--- src/rtl/sun_pll_lockdet_if.sv ---
// Signal bundle between the PLL lock detector and its environment.
// The master side drives enable and the reference clock; the slave side is the detector.
interface sun_pll_lockdet_if #(
  parameter int CW = 8
);
  logic          EN;
  logic          CK_REF;
  logic          LOCKED;
  logic [CW-1:0] CNT;
  logic          CNT_VLD;
  logic          REF_LOST;

  modport master (
    output EN, CK_REF,
    input  LOCKED, CNT, CNT_VLD, REF_LOST
  );

  modport slave (
    input  EN, CK_REF,
    output LOCKED, CNT, CNT_VLD, REF_LOST
  );
endinterface

--- src/rtl/sun_pll_lockdet.sv ---
// PLL lock detector: counts CK cycles per CK_REF period and asserts LOCKED after
// NLOCK consecutive in-tolerance windows, dropping it after NUNLOCK bad ones.
module sun_pll_lockdet #(
  parameter int NDIV    = 32,
  parameter int TOL     = 2,
  parameter int NLOCK   = 8,
  parameter int NUNLOCK = 2,
  parameter int CW      = 8
) (
  input  logic             CK,
  input  logic             RST_N,
  sun_pll_lockdet_if.slave bus
);

  localparam int GW = $clog2(NLOCK + 1);
  localparam int BW = $clog2(NUNLOCK + 1);
  localparam logic [CW-1:0]   PER_MAX = '1;
  localparam logic signed [CW:0] NDIV_S = (CW+1)'(NDIV);
  localparam logic signed [CW:0] TOL_S  = (CW+1)'(TOL);

  typedef enum logic [1:0] {IDLE, ACQ, MEAS, LOCK} state_t;

  logic          rst_meta_q, rst_sync_q;
  logic          ref_s1_q, ref_s2_q, ref_s3_q, ref_edge_q;
  state_t        state_q, state_d;
  logic [CW-1:0] per_q, per_d;
  logic [CW-1:0] cnt_q, cnt_d;
  logic          vld_q, vld_d;
  logic          locked_q, locked_d;
  logic          lost_q, lost_d;
  logic [GW-1:0] good_q, good_d;
  logic [BW-1:0] bad_q, bad_d;
  logic          per_sat;
  logic          win_good;
  logic signed [CW:0] diff;

  // Reset asserts asynchronously but releases only after two CK edges.
  always_ff @(posedge CK or negedge RST_N) begin
    if (!RST_N) begin
      rst_meta_q <= 1'b0;
      rst_sync_q <= 1'b0;
    end else begin
      // NOTE: non-blocking assignments so every flop samples pre-edge values.
      rst_meta_q <= 1'b1;
      rst_sync_q <= rst_meta_q;
    end
  end

  // CK_REF synchronizer and registered rising-edge detect; ignores EN.
  always_ff @(posedge CK or negedge RST_N) begin
    if (!RST_N) begin
      ref_s1_q   <= 1'b0;
      ref_s2_q   <= 1'b0;
      ref_s3_q   <= 1'b0;
      ref_edge_q <= 1'b0;
    end else begin
      ref_s1_q   <= bus.CK_REF;
      ref_s2_q   <= ref_s1_q;
      ref_s3_q   <= ref_s2_q;
      ref_edge_q <= ref_s2_q & ~ref_s3_q;
    end
  end

  // NOTE: the async clear makes LOCKED drop on reset with no clock running;
  // the synchronous clear holds state until the reset release has been synchronized.
  always_ff @(posedge CK or negedge RST_N) begin
    if (!RST_N) begin
      state_q  <= IDLE;
      per_q    <= '0;
      cnt_q    <= '0;
      vld_q    <= 1'b0;
      locked_q <= 1'b0;
      lost_q   <= 1'b0;
      good_q   <= '0;
      bad_q    <= '0;
    end else if (!rst_sync_q) begin
      state_q  <= IDLE;
      per_q    <= '0;
      cnt_q    <= '0;
      vld_q    <= 1'b0;
      locked_q <= 1'b0;
      lost_q   <= 1'b0;
      good_q   <= '0;
      bad_q    <= '0;
    end else begin
      state_q  <= state_d;
      per_q    <= per_d;
      cnt_q    <= cnt_d;
      vld_q    <= vld_d;
      locked_q <= locked_d;
      lost_q   <= lost_d;
      good_q   <= good_d;
      bad_q    <= bad_d;
    end
  end

  assign per_sat  = (per_q == PER_MAX);
  assign diff     = $signed({1'b0, per_q}) - NDIV_S;
  assign win_good = (diff >= -TOL_S) && (diff <= TOL_S);

  // The window is judged on the ref_edge cycle so LOCKED registers together with CNT_VLD.
  always_comb begin
    // NOTE: defaults first so every path assigns every signal (no latches).
    state_d  = state_q;
    per_d    = per_sat ? per_q : per_q + CW'(1);
    cnt_d    = cnt_q;
    vld_d    = 1'b0;
    locked_d = locked_q;
    lost_d   = lost_q;
    good_d   = good_q;
    bad_d    = bad_q;
    if (ref_edge_q) per_d = CW'(1);

    case (state_q)
      IDLE: begin
        per_d    = '0;
        cnt_d    = '0;
        locked_d = 1'b0;
        lost_d   = 1'b0;
        good_d   = '0;
        bad_d    = '0;
        if (bus.EN) state_d = ACQ;
      end
      ACQ: begin
        if (ref_edge_q) begin
          state_d = MEAS;
          lost_d  = 1'b0;
        end
      end
      MEAS: begin
        if (ref_edge_q && !per_sat) begin
          cnt_d = per_q;
          vld_d = 1'b1;
          if (!win_good) begin
            good_d = '0;
          end else if (good_q == GW'(NLOCK - 1)) begin
            state_d  = LOCK;
            locked_d = 1'b1;
            good_d   = '0;
            bad_d    = '0;
          end else begin
            good_d = good_q + GW'(1);
          end
        end
      end
      LOCK: begin
        if (ref_edge_q && !per_sat) begin
          cnt_d = per_q;
          vld_d = 1'b1;
          if (win_good) begin
            bad_d = '0;
          end else if (bad_q == BW'(NUNLOCK - 1)) begin
            state_d  = MEAS;
            locked_d = 1'b0;
            good_d   = '0;
            bad_d    = '0;
          end else begin
            bad_d = bad_q + BW'(1);
          end
        end
      end
      default: state_d = IDLE;
    endcase

    // Reference lost: an edge arriving on the saturation cycle still wins.
    if ((state_q == MEAS || state_q == LOCK) && per_sat && !ref_edge_q) begin
      state_d  = ACQ;
      lost_d   = 1'b1;
      locked_d = 1'b0;
      good_d   = '0;
      bad_d    = '0;
    end

    if (!bus.EN) begin
      state_d  = IDLE;
      per_d    = '0;
      cnt_d    = '0;
      vld_d    = 1'b0;
      locked_d = 1'b0;
      lost_d   = 1'b0;
      good_d   = '0;
      bad_d    = '0;
    end
  end

  assign bus.LOCKED   = locked_q;
  assign bus.CNT      = cnt_q;
  assign bus.CNT_VLD  = vld_q;
  assign bus.REF_LOST = lost_q;

endmodule

--- src/flat_wrapper.sv ---
// flat-port wrapper written by rule: the top's interface ports become plain ports
module sun_pll_lockdet_flat 
#(
  parameter int NDIV    = 32,
  parameter int TOL     = 2,
  parameter int NLOCK   = 8,
  parameter int NUNLOCK = 2,
  parameter int CW      = 8
)
  (CK, RST_N, bus_EN, bus_CK_REF, bus_LOCKED, bus_CNT, bus_CNT_VLD, bus_REF_LOST);
  sun_pll_lockdet_if #(.CW(CW)) bus_i ();
  input  logic CK;
  input  logic RST_N;
  input wire logic [$bits(bus_i.EN)-1:0] bus_EN;
  input wire logic [$bits(bus_i.CK_REF)-1:0] bus_CK_REF;
  output wire logic [$bits(bus_i.LOCKED)-1:0] bus_LOCKED;
  output wire logic [$bits(bus_i.CNT)-1:0] bus_CNT;
  output wire logic [$bits(bus_i.CNT_VLD)-1:0] bus_CNT_VLD;
  output wire logic [$bits(bus_i.REF_LOST)-1:0] bus_REF_LOST;
  assign bus_i.EN = bus_EN;
  assign bus_i.CK_REF = bus_CK_REF;
  assign bus_LOCKED = bus_i.LOCKED;
  assign bus_CNT = bus_i.CNT;
  assign bus_CNT_VLD = bus_i.CNT_VLD;
  assign bus_REF_LOST = bus_i.REF_LOST;
  sun_pll_lockdet #(.NDIV(NDIV), .TOL(TOL), .NLOCK(NLOCK), .NUNLOCK(NUNLOCK), .CW(CW)) u_core (.CK(CK), .RST_N(RST_N), .bus(bus_i));
endmodule
--- config.mk ---
export PLATFORM = ihp-sg13g2
export DESIGN_NAME = sun_pll_lockdet_flat
export DESIGN_NICKNAME = d
export VERILOG_FILES = /design/src/rtl/sun_pll_lockdet_if.sv /design/src/rtl/sun_pll_lockdet.sv /design/src/flat_wrapper.sv
export SDC_FILE = /design/constraint.sdc
export NUM_CORES = 1
export LEC_CHECK = 0
export BUFFER_PORTS_ARGS = -buffer_cell sg13g2_buf_4
export CAP_MARGIN = 20
export CORE_MARGIN = 22
export CORE_UTILIZATION = 62
export DETAILED_ROUTE_END_ITERATION = 7
export PLACE_DENSITY_LB_ADDON = 0.08
export SYNTH_ARGS = -nofsm -noshare
export SYNTH_HDL_FRONTEND = slang
export SYNTH_SLANG_ARGS = --single-unit
--- constraint.sdc ---
create_clock -name CK -period 2.3 [get_ports CK]
set_input_delay 0 -clock CK [delete_from_list [all_inputs] [get_ports CK]]
set_output_delay 0 -clock CK [all_outputs]
set_load 0.02 [all_outputs]
--- ihp-sg13g2_excerpts/config.mk ---
# From ihp-sg13g2/config.mk (excerpt)
# The design's config.mk overrides what is set with ?=.
export DONT_USE_CELLS += \
sg13g2_lgcp_1 \
sg13g2_sighold \
sg13g2_slgcp_1 \
sg13g2_dfrbp_2
export IO_PLACER_V ?= Metal2
export IO_PLACER_H ?= Metal3
export MIN_ROUTING_LAYER    ?= Metal2
export MAX_ROUTING_LAYER    ?= Metal5
--- ihp-sg13g2_excerpts/tech.lef ---
# From ihp-sg13g2/lef/sg13g2_tech.lef (excerpt)
LAYER Metal2
  TYPE ROUTING ;
  DIRECTION VERTICAL ;
  PITCH 0.48 ;
  WIDTH 0.20 ;
END Metal2
LAYER Metal3
  TYPE ROUTING ;
  DIRECTION HORIZONTAL ;
  PITCH 0.42 ;
  WIDTH 0.20 ;
END Metal3
LAYER Metal4
  TYPE ROUTING ;
  DIRECTION VERTICAL ;
  PITCH 0.48 ;
  WIDTH 0.20 ;
END Metal4
LAYER Metal5
  TYPE ROUTING ;
  DIRECTION HORIZONTAL ;
  PITCH 0.42 ;
  WIDTH 0.20 ;
END Metal5
# From ihp-sg13g2/lef/sg13g2_stdcell.lef (excerpt)
SITE CoreSite
  CLASS CORE ;
  SIZE 0.48 BY 3.78 ;
END CoreSite
--- ihp-sg13g2_excerpts/setRC.tcl ---
# From ihp-sg13g2/setRC.tcl (excerpt)
# kohm/um and pF/um, for estimates until the routed wires are extracted.
set_layer_rc -layer Metal2 -resistance 2.53519E-03 -capacitance 1.69121E-04
set_layer_rc -layer Metal3 -resistance 1.54329E-03 -capacitance 1.82832E-04
set_layer_rc -layer Metal4 -resistance 6.31424E-04 -capacitance 1.66454E-04
set_layer_rc -layer Metal5 -resistance 6.84051E-04 -capacitance 8.57431E-05
set_wire_rc -signal -resistance 2.07259E-03 -capacitance 1.73072E-04
set_wire_rc -clock -resistance 2.48603E-03 -capacitance 1.44812E-04
--- ihp-sg13g2_excerpts/cells.lib ---
/* Parts of the Liberty data used for synthesis and timing (excerpt, values as in the source). It
   holds, for a selection of cell families, the type with the most instances after synthesis of the
   first run. It also covers part of the worst setup path after synthesis of the first run. Some of
   that path's arcs have their delay table, with only the index points near the path's slews and
   loads. Where several tables fit an arc's edges, the slowest sets its delay; tables that set no
   delay on this path are left out. Further tables are examples, with their first few index points
   only. Everything else is left out. */
/* ihp-sg13g2/lib/sg13g2_stdcell_typ_1p20V_25C.lib */
library (sg13g2_stdcell_typ_1p20V_25C) {
  delay_model : table_lookup;
  capacitive_load_unit (1,pf);
  leakage_power_unit : "1pW";
  time_unit : "1ns";
  voltage_unit : "1V";
  input_threshold_pct_fall : 50;
  input_threshold_pct_rise : 50;
  nom_temperature : 25;
  nom_voltage : 1.2;
  output_threshold_pct_fall : 50;
  output_threshold_pct_rise : 50;
  slew_lower_threshold_pct_fall : 20;
  slew_lower_threshold_pct_rise : 20;
  slew_upper_threshold_pct_fall : 80;
  slew_upper_threshold_pct_rise : 80;
  operating_conditions (sg13g2_stdcell_typ_1p20V_25C) {
    process : 1;
    temperature : 25;
    voltage : 1.2;
  }
  lu_table_template (TIMING_DELAY_7x7ds1) {
    variable_1 : input_net_transition;
    variable_2 : total_output_net_capacitance;
  }
  power_lut_template (passive_POWER_7x1ds1) {
    variable_1 : input_transition_time;
  }
  cell (sg13g2_a21oi_2) {
    area : 14.5152;
    pin (Y) {
      direction : "output";
      function : "!((A1*A2)+B1)";
      timing () {
        related_pin : "A2";
        timing_sense : negative_unate;
        timing_type : combinational;
        cell_rise (TIMING_DELAY_7x7ds1) {
          index_1 ("0.0186, 0.0966");
          index_2 ("0.001, 0.0468");
          values ( \
            "0.0509954, 0.185723", \
            "0.0785486, 0.218856" \
          );
        }
      }
    }
    pin (A1) {
      direction : "input";
      capacitance : 0.00581304;
    }
    pin (A2) {
      direction : "input";
      capacitance : 0.00608028;
    }
    pin (B1) {
      direction : "input";
      capacitance : 0.00564011;
    }
  }
  cell (sg13g2_and2_2) {
    area : 10.8864;
    pin (X) {
      direction : "output";
      function : "(A*B)";
      timing () {
        related_pin : "B";
        timing_sense : positive_unate;
        timing_type : combinational;
        cell_fall (TIMING_DELAY_7x7ds1) {
          index_1 ("0.0186, 0.0966");
          index_2 ("0.001, 0.0468");
          values ( \
            "0.074497, 0.139171", \
            "0.114146, 0.179688" \
          );
        }
      }
    }
    pin (A) {
      direction : "input";
      capacitance : 0.00253864;
    }
    pin (B) {
      direction : "input";
      capacitance : 0.00255322;
    }
  }
  cell (sg13g2_buf_4) {
    area : 14.5152;
    pin (X) {
      direction : "output";
      function : "A";
      timing () {
        related_pin : "A";
        timing_sense : positive_unate;
        timing_type : combinational;
        cell_fall (TIMING_DELAY_7x7ds1) {
          index_1 ("0.0186, 0.0966");
          index_2 ("0.001, 0.0936");
          values ( \
            "0.0624446, 0.126646", \
            "0.0998451, 0.165055" \
          );
        }
      }
    }
    pin (A) {
      direction : "input";
      capacitance : 0.00370215;
    }
  }
  cell (sg13g2_buf_8) {
    area : 23.5872;
    pin (X) {
      direction : "output";
      function : "A";
      timing () {
        related_pin : "A";
        timing_sense : positive_unate;
        timing_type : combinational;
        cell_rise (TIMING_DELAY_7x7ds1) {
          index_1 ("0.0966, 0.174, 0.3294");
          index_2 ("0.001, 0.1872");
          values ( \
            "0.0936785, 0.167695", \
            "0.118276, 0.194256", \
            "0.153844, 0.234287" \
          );
        }
      }
    }
    pin (A) {
      direction : "input";
      capacitance : 0.00856578;
    }
  }
  cell (sg13g2_dfrbpq_1) {
    area : 48.9888;
    cell_leakage_power : 510.516;
    pin (Q) {
      direction : "output";
      function : "IQ";
      timing () {
        related_pin : "CLK";
        timing_sense : non_unate;
        timing_type : rising_edge;
        cell_rise (TIMING_DELAY_7x7ds1) {
          index_1 ("0.0186, 0.0966");
          index_2 ("0.001, 0.0234, 0.039");
          values ( \
            "0.156312, 0.221556, 0.264872", \
            "0.193883, 0.259702, 0.303134" \
          );
        }
      }
    }
    pin (CLK) {
      direction : "input";
      capacitance : 0.00276968;
      internal_power () {
        rise_power (passive_POWER_7x1ds1) {
          index_1 ("0.0186, 0.0966, 0.174");
          values ( \
            "0.0110468, 0.0106605, 0.0106869" \
          );
        }
      }
    }
    pin (D) {
      direction : "input";
      capacitance : 0.00141962;
    }
    pin (RESET_B) {
      direction : "input";
      capacitance : 0.00508666;
    }
    ff (IQ,IQN) {
      clear : "RESET_B'";
      clocked_on : "CLK";
      next_state : "D";
    }
  }
  cell (sg13g2_nand2_1) {
    area : 7.2576;
    cell_leakage_power : 81.2456;
    pin (Y) {
      direction : "output";
      function : "!(A*B)";
      timing () {
        related_pin : "B";
        timing_sense : negative_unate;
        timing_type : combinational;
        cell_fall (TIMING_DELAY_7x7ds1) {
          index_1 ("0.0186, 0.0966");
          index_2 ("0.001, 0.0234, 0.039");
          values ( \
            "0.0350609, 0.128175, 0.191859", \
            "0.0596944, 0.16506, 0.229528" \
          );
        }
      }
    }
    pin (A) {
      direction : "input";
      capacitance : 0.00288593;
    }
    pin (B) {
      direction : "input";
      capacitance : 0.00297812;
    }
  }
  cell (sg13g2_nor2_1) {
    area : 7.2576;
    cell_leakage_power : 82.9235;
    pin (Y) {
      direction : "output";
      function : "!(A+B)";
    }
    pin (A) {
      direction : "input";
      capacitance : 0.00304068;
    }
    pin (B) {
      direction : "input";
      capacitance : 0.00291906;
    }
  }
  cell (sg13g2_o21ai_1) {
    area : 9.072;
    cell_leakage_power : 126.64;
    pin (Y) {
      direction : "output";
      function : "!((A1+A2)*B1)";
      timing () {
        related_pin : "B1";
        timing_sense : negative_unate;
        timing_type : combinational;
        when : "(!A1 * A2)";
        cell_rise (TIMING_DELAY_7x7ds1) {
          index_1 ("0.0186, 0.0966");
          index_2 ("0.001, 0.0234");
          values ( \
            "0.0262113, 0.103863", \
            "0.049992, 0.147256" \
          );
        }
      }
    }
    pin (A1) {
      direction : "input";
      capacitance : 0.00337155;
    }
    pin (A2) {
      direction : "input";
      capacitance : 0.0033406;
    }
    pin (B1) {
      direction : "input";
      capacitance : 0.00320963;
    }
  }
}
# == The excerpt's cells in the synthesized netlist of the first run ==
# synth_cells_by_type
lib_cell,count,total_area_um2
dfrbpq_1,33,1616.6
nand2_1,26,188.7
o21ai_1,15,136.1
nor2_1,14,101.6
buf_8,1,23.6
a21oi_2,1,14.5
buf_4,1,14.5
and2_2,1,10.9
other types (24),86,847.1
total,178,2953.6

# == Worst setup path after synthesis of the first run, arc by arc ==
# Ideal clock, no wire load.
# synth_launch
path_type,register to register
launch_clock_arrival_ns,0.0000
# synth_path_arcs
lib_cell,arc,edges,input_transition_ns,fanout,load_cap_pF,arc_delay_ns,t_out_ns
dfrbpq_1,CLK -> Q,rise -> rise,0.0000,7,0.0230,0.2112,0.2112
and3_2,B -> X,rise -> rise,0.1015,6,0.0173,0.1871,0.3983
nand3_1,B -> Y,rise -> fall,0.0619,1,0.0036,0.0836,0.4820
buf_4,A -> X,fall -> fall,0.0665,10,0.0307,0.1062,0.5882
and2_2,B -> X,fall -> fall,0.0393,4,0.0140,0.1034,0.6916
a21oi_2,A2 -> Y,fall -> rise,0.0387,7,0.0273,0.1362,0.8278
buf_8,A -> X,rise -> rise,0.1400,10,0.0339,0.1207,0.9486
nand2_1,B -> Y,rise -> fall,0.0356,1,0.0031,0.0495,0.9981
o21ai_1,B1 -> Y,fall -> rise,0.0457,1,0.0014,0.0360,1.0341
# synth_path_end
arrival_ns,1.0341
required_time_ns,2.1729
path_slack_ns,1.1388

==> results of run 1 <==
## worst max path at each step
stage	startpoint	to	slack [ns]	depth (start not counted)
final	u_core.per_q[1]$_DFFE_PN0P_	u_core.bus.CNT[7]$_DFFE_PN0P_	0.80	8
after global routing	u_core.per_q[1]$_DFFE_PN0P_	u_core.bus.CNT[4]$_DFFE_PN0P_	0.69	8
after CTS	u_core.per_q[1]$_DFFE_PN0P_	u_core.bus.CNT[7]$_DFFE_PN0P_	0.82	8
after detailed placement	u_core.per_q[1]$_DFFE_PN0P_	u_core.bus.CNT[7]$_DFFE_PN0P_	0.84	8
after global placement	u_core.per_q[1]$_DFFE_PN0P_	u_core.bus.CNT[4]$_DFFE_PN0P_	0.95	8
after floorplan	u_core.per_q[1]$_DFFE_PN0P_	u_core.bus.CNT[6]$_DFFE_PN0P_	1.14	8
## state kept, by name, summed over array words and instances, names as in the netlist, 2 cells and up
| name | flops |
|---|---|
| u_core.bad_q | 2 |
| u_core.good_q | 4 |
| u_core.per_q | 8 |
| u_core.state_q | 2 |
| u_core.bus.CNT | 8 |
## cell type report
class                           instances  area share (%)
Clock buffer                            9            2.45
Clock inverter                          7            1.15
Inverter                               13            2.13
Multi-Input combinational cell        124            35.5
Sequential cell                        33            48.6
Tie cell                                1           0.218
Timing Repair Buffer                   28            9.98
## where the power goes
part	total (mW)	switching (mW)	internal, mW
combinational	0.0345	0.0216	0.0129
sequential	0.778	0.00247	0.776
clock	0.212	0.126	0.0857
## cell usage after synthesis, drive strengths merged
master,n
nor3,5
and2,5
nor2b,8
nand3b,1
buf,7
dfrbpq,33
tiehi,1
nand4,7
a21oi,12
inv,13
or2,1
xnor2,2
and3,3
a221oi,2
nand2,26
nand3,5
nand2b,3
a22oi,6
xor2,1
o21ai,15
nor2,14
and4,2
or4,2
nor4,4
## logic make-up (layout without fill, tap and decap cells)
logic type / count (synthesis) / in the layout
xor+xnor: 3 / 3
compound gates: 35 / 35
other cells: 1 / 1
buf+inv: 20 / 57
simple gates: 86 / 86
flops: 33 / 33
## metal layers
| metal | global-route usage [%] | vias up | wire (µm) |
|---|---|---|---|
| Metal1 | - | 707 | - |
| Metal2 | 14.1 | 618 | 2450 |
| Metal3 | 9.11 | 48 | 2150 |
| Metal4 | 0 | 0 | 220 |
| Metal5 | 0 | - | 0 |
==> results.cfg, run 1 <==
[floorplanning]
initial_core_util_pct = 63.2
die_y_um = 113
pin_count = 15
die_w_um = 113
core_area_um2 = 4670
rows = 18
tapCellCount = 0
dieArea_um2 = 12800

[synth]
synth_nets = 182
synth_simple_gate_area_share_pct = 26.8
avgSynthCellArea_um2 = 16.6
synth_comb_area_leader = simple AND/OR/NAND/NOR gates
synth_compound_area_share_pct = 11.7
synth.area.top_cells = dfrbpq_1 55%, nand2_1 6.4%, o21ai_1 4.6%
netlist_instances = 178
synth_top_cell_area_share_pct = 54.7
syn_area_um2 = 2950
synth-seq-area-share_pct = 54.7
synth_cell_types = 32
synth_top_cell_by_area = dfrbpq_1
yosysWarnings = 1
synth_xor_area_share_pct = 1.47
synth_seq_cells = 33
synthMuxAreaShare_pct = 0

[critical_path]
worstSetupPathType = flop to flop
ff2ff_path_depth = 8
crit_required_ns = 2.41
rr_startpoint = u_core.per_q[1]$_DFFE_PN0P_
cp-start-kind = flop
crit_top_cell = buf_1
path_max_fanout = 8
reg2reg_slack_ns = 0.80
critPathSlowestCell = dfrbpq_1
r2r-end = u_core.bus.CNT[7]$_DFFE_PN0P_
endpoint_kind = flop
critPathTopFamily = simple AND/OR/NAND/NOR gates
crit_chain = and3_2 -> nand3_1 -> and2_2 -> a21oi_2 -> buf_1 -> buf_1 -> nand2_1 -> o21ai_1
critical_path_arrival_ns = 1.61
critPathMaxStageDelay_ns = 0.26
crit_buf_inv = 2

[power]
worst_ir_drop_vdd_v = 0.00193
power_density_nw_per_um2 = 308
finalPower_mw = 1.02
leakage_nw = 100

[final_layout]
n_fill_cell = 222
regArea_um2 = 1620
antenna_cells = 0
nets = 214
drive_gt1_share_pct = 14.0
post-route-util_pct = 71.2
final_common_cell = dfrbpq_1
final_cells = 215
syn2layout_area_growth_pct = 12.6
layout_common_cells = 33 x dfrbpq_1, 26 x nand2_1, 20 x inv_1
multi_input_area_um2 = 1180
design_area_um2 = 3330

[sta]
drv_fanout = 0
worst_slack_ns = 0.800
hold_ws_ns = 0.201
fmax_mhz = 667
drv_slew = 0
setup_violations = 0
rsz0062_at_grt = false
worstMarginPinSlew_ns = 0.257
relSlewSlack_pct = 89.8
finalCritPeriodShare_pct = 65.2
setup_tns_ns = 0
hold_violations = 0
skew_ns = 0.00583
layout_min_cycle_time_ns = 1.50

[global_routing]
grt_pass1_vias = 1352
grt_overflow_total = 0
grt_pass1_wl_um = 7820
antenna_found_initial = 0
grt_max_degree = 9
grt_usage_pct = 5.64

[clocking]
htree_levels = 3
cts_sinks = 33
hold_buffers = 3
cts_made_buffers = 9
cts_tree = done
clk_latency_ns = 0.24
postCtsSetupBuffers = 0
cts_resized = 0
cts_buffer_depth = 2
clockRootBuffer = buf_2
clk_pin_slew_ns = 0.06

[run_status]
status = complete, no violations

[detailed_routing]
route.vias.total = 1373
vias_per_cell = 6.39
wl_per_cell_um = 22.4
ant_nets = 0
drtIter0Drc = 115
wl_um = 4820
drc_errors = 0
first_pass_iters = 4

[placed_design]
post_dp_cell_area_um2 = 3160
preCtsSetupSlack_ns = 0.840
placed_cells = 196
gp_congestion = 0.479
dp_hpwl_um = 3580
port_buffers = 14

[job]
maxCapViolCount = 0

[hold_path]
hold_end = u_core.rst_sync_q$_DFF_PN0_
whs_path_depth = 0
hp-start = u_core.rst_meta_q$_DFF_PN0_
min_path_type = flop to flop
Power figures use the tool's default switching activity.
==> run 2, diff against run 1 <==
--- a/config.mk
+++ b/config.mk
@@ -5,10 +5,11 @@
 export SDC_FILE = /design/constraint.sdc
 export NUM_CORES = 1
 export LEC_CHECK = 0
+export ABC_AREA = 1
 export BUFFER_PORTS_ARGS = -buffer_cell sg13g2_buf_4
 export CAP_MARGIN = 20
 export CORE_MARGIN = 22
-export CORE_UTILIZATION = 62
+export CORE_UTILIZATION = 58
 export DETAILED_ROUTE_END_ITERATION = 7
 export PLACE_DENSITY_LB_ADDON = 0.08
 export SYNTH_ARGS = -nofsm -noshare
==> constraint.sdc (replaced) <==
create_clock -name CK -period 1.5 [get_ports CK]
set_input_delay 0 -clock CK [delete_from_list [all_inputs] [get_ports CK]]
set_output_delay 0 -clock CK [all_outputs]
set_load 0.02 [all_outputs]
==> run 2 against run 1 <==
Clock power grew 110%; sequential cell count is the same; worst hold slack lost 0.12 ns; synthesized cell count grew 2.2%.
==> results.cfg, run 2 <==
[run_status]
status = complete, no violations

[critical_path]
critPathTopFamily = simple AND/OR/NAND/NOR gates
critical_path_arrival_ns = 1.52
crit_top_cell = nand2_2
path_max_fanout = 8
worstSetupPathType = flop to flop
critPathSlowestCell = nand4_1
cp-start-kind = flop
crit_buf_inv = 1
crit_chain = nand3_1 -> nor3_2 -> nand4_1 -> inv_2 -> nand2_2 -> nand2_2 -> nand2_2 -> o21ai_1
crit_required_ns = 1.59
endpoint_kind = flop
critPathMaxStageDelay_ns = 0.25

[power]
power_density_nw_per_um2 = 520
switching_share_pct = 14.8
clock_power_share_pct = 26.1
p_int_mw = 1.45
power_frac_seq_pct = 70.8
combinationalPowerShare_pct = 3.0
leakage_nw = 107
p_sw_mw = 0.252
worst_ir_drop_vdd_v = 0.00347
finalPower_mw = 1.71

[sta]
layout_min_cycle_time_ns = 1.43
drv_slew = 0
skew_ns = 0.00396
drv_fanout = 0
relSlewSlack_pct = 83.6
worst_slack_ns = 0.0745
setup_violations = 0
hold_violations = 0
hold_ws_ns = 0.0782
finalCritPeriodShare_pct = 95.0
worstMarginPinSlew_ns = 0.411
fmax_mhz = 702

[synth]
yosys-top-cells-count = 33 x dfrbpq_1, 28 x inv_1, 27 x nand2_1, 21 x nor2_1, 13 x o21ai_1
netlist_instances = 182
avgSynthCellArea_um2 = 15.6
yosysWarnings = 1
synth-seq-area-share_pct = 57.0
syn_area_um2 = 2840
synth_top_cell_area_share_pct = 57.0
synth.area.top_cells = dfrbpq_1 57%, nand2_1 6.9%, inv_1 5.4%
synth_cell_types = 21
synth_seq_cells = 33
synth_nets = 186
synth_top_cell_by_area = dfrbpq_1
synth_ff_type = dfrbpq_1
yosysMostFrequentCell = dfrbpq_1

[detailed_routing]
metal3_length_um = 1890
first_pass_iters = 4
ant_nets = 0
wl_metal2_um = 2340
wl_metal4_um = 111
wl_per_cell_um = 19.8
drtIter0Drc = 88
route.vias.total = 1228
drc_errors = 0
vias_per_cell = 5.61
wl_um = 4340

[floorplanning]
die_w_um = 114
dieArea_um2 = 13000
initial_core_util_pct = 59.9
core_area_um2 = 4740
die_y_um = 114
tapCellCount = 0
pin_count = 15
rows = 18

[clocking]
cts_made_buffers = 9
cts_sinks = 33
htree_levels = 3
clk_latency_ns = 0.22
clk_pin_slew_ns = 0.04
cts_buffer_depth = 2
cts_tree = done
clockRootBuffer = buf_4

[placed_design]
dp_hpwl_um = 3250
post_dp_cell_area_um2 = 3070
gp_congestion = 0.473
port_buffers = 14
preCtsSetupSlack_ns = 0.0924

[final_layout]
post-route-util_pct = 69.2
syn2layout_area_growth_pct = 15.5
drive_gt1_share_pct = 15.5
n_fill_cell = 227
antenna_cells = 0
design_area_um2 = 3280
nets = 218
layout_common_cells = 35 x inv_1, 33 x dfrbpq_1, 27 x nand2_1
final_common_cell = inv_1

[global_routing]
antenna_found_initial = 0
grt_pass1_vias = 1219
grt_usage_pct = 5.10
grt_pass1_wl_um = 6960
grt_max_degree = 9
grt_overflow_total = 0

[job]
maxCapViolCount = 0

[hold_path]
min_path_type = input pin to flop
==> run 2: worst register-to-register path: cells and delay by family (launching register included) <==
kind | cells | stage delay, ns
AOI/OAI and AO/OA | 1 | 0.12
and+or+nand+nor | 6 | 0.80
buffers and inverters | 1 | 0.12
DFF | 1 | 0.24
==> run 2: cell type report <==
cell class	count	area (µm²)	area share, %
clock buffers	9	131	3.99
clock inverters	7	38.1	1.16
inverters	30	167	5.09
multi-input cells	116	1030	31.4
flip-flops and latches	33	1620	49.3
tie cells	1	7.26	0.221
repair buffers	23	288	8.80
==> run 2: cell families after synthesis <==
kind of cell	Yosys count	synth area share (%)
compound gates	29	9.92
xor+xnor	2	1.02
buf+inv	32	6.46
flops	33	57.0
other cells	1	0.256
simple gates	85	25.3
==> run 2: per-stage QoR <==
step,setup TNS [ns],std cells
2_1_floorplan,0,182
3_3_place_gp,0,200
3_5_place_dp,0,200
4_1_cts,0,218
5_1_grt,-0.135,219
6_report,0,219
==> run 2: worst paths after layout <==
path,start,to,slack [ns],depth (start not counted)
min reg2reg,u_core.rst_meta_q$_DFF_PN0_,u_core.rst_sync_q$_DFF_PN0_,0.20,0
max,u_core.per_q[1]$_DFFE_PN0P_,u_core.good_q[1]$_DFFE_PN0P_,0.07,8
max reg2reg,u_core.per_q[1]$_DFFE_PN0P_,u_core.good_q[1]$_DFFE_PN0P_,0.07,8
min in group asynchronous,RST_N,u_core.bus.LOCKED$_DFFE_PN0P_,0.36,2
min,bus_EN,u_core.state_q[0]$_DFFE_PN0P_,0.08,5
max in group asynchronous,RST_N,u_core.per_q[4]$_DFFE_PN0P_,0.85,3
==> run 2: power groups by stage <==
stage	combinational [mW]	clock (mW)	sequential (mW)
2_1_floorplan	0.0219	0	1.22
3_5_place_dp	0.0488	0	1.22
4_1_cts	0.0524	0.460	1.21
5_1_grt	0.0578	0.494	1.21
6_report	0.0517	0.446	1.21
3_3_place_gp	0.0476	0	1.22
==> run 2: timing repair <==
| item | CTS | global route |
|---|---|---|
| endpoints found under the setup margin | 0 | 7 |
| hold buffers | 2 | 0 |
| gates resized for setup | 0 | 0 |
| setup buffers | 0 | 1 |
| endpoints found under the hold margin | 5 | 0 |
==> run 2: per-layer routing <==
metal | GRT usage (%) | share of wire (%) | up-vias
Metal5 | 0 | 0 | -
Metal4 | 0 | 2.6 | 0
Metal3 | 8.04 | 43 | 27
Metal2 | 13.0 | 54 | 529
Metal1 | - | - | 672
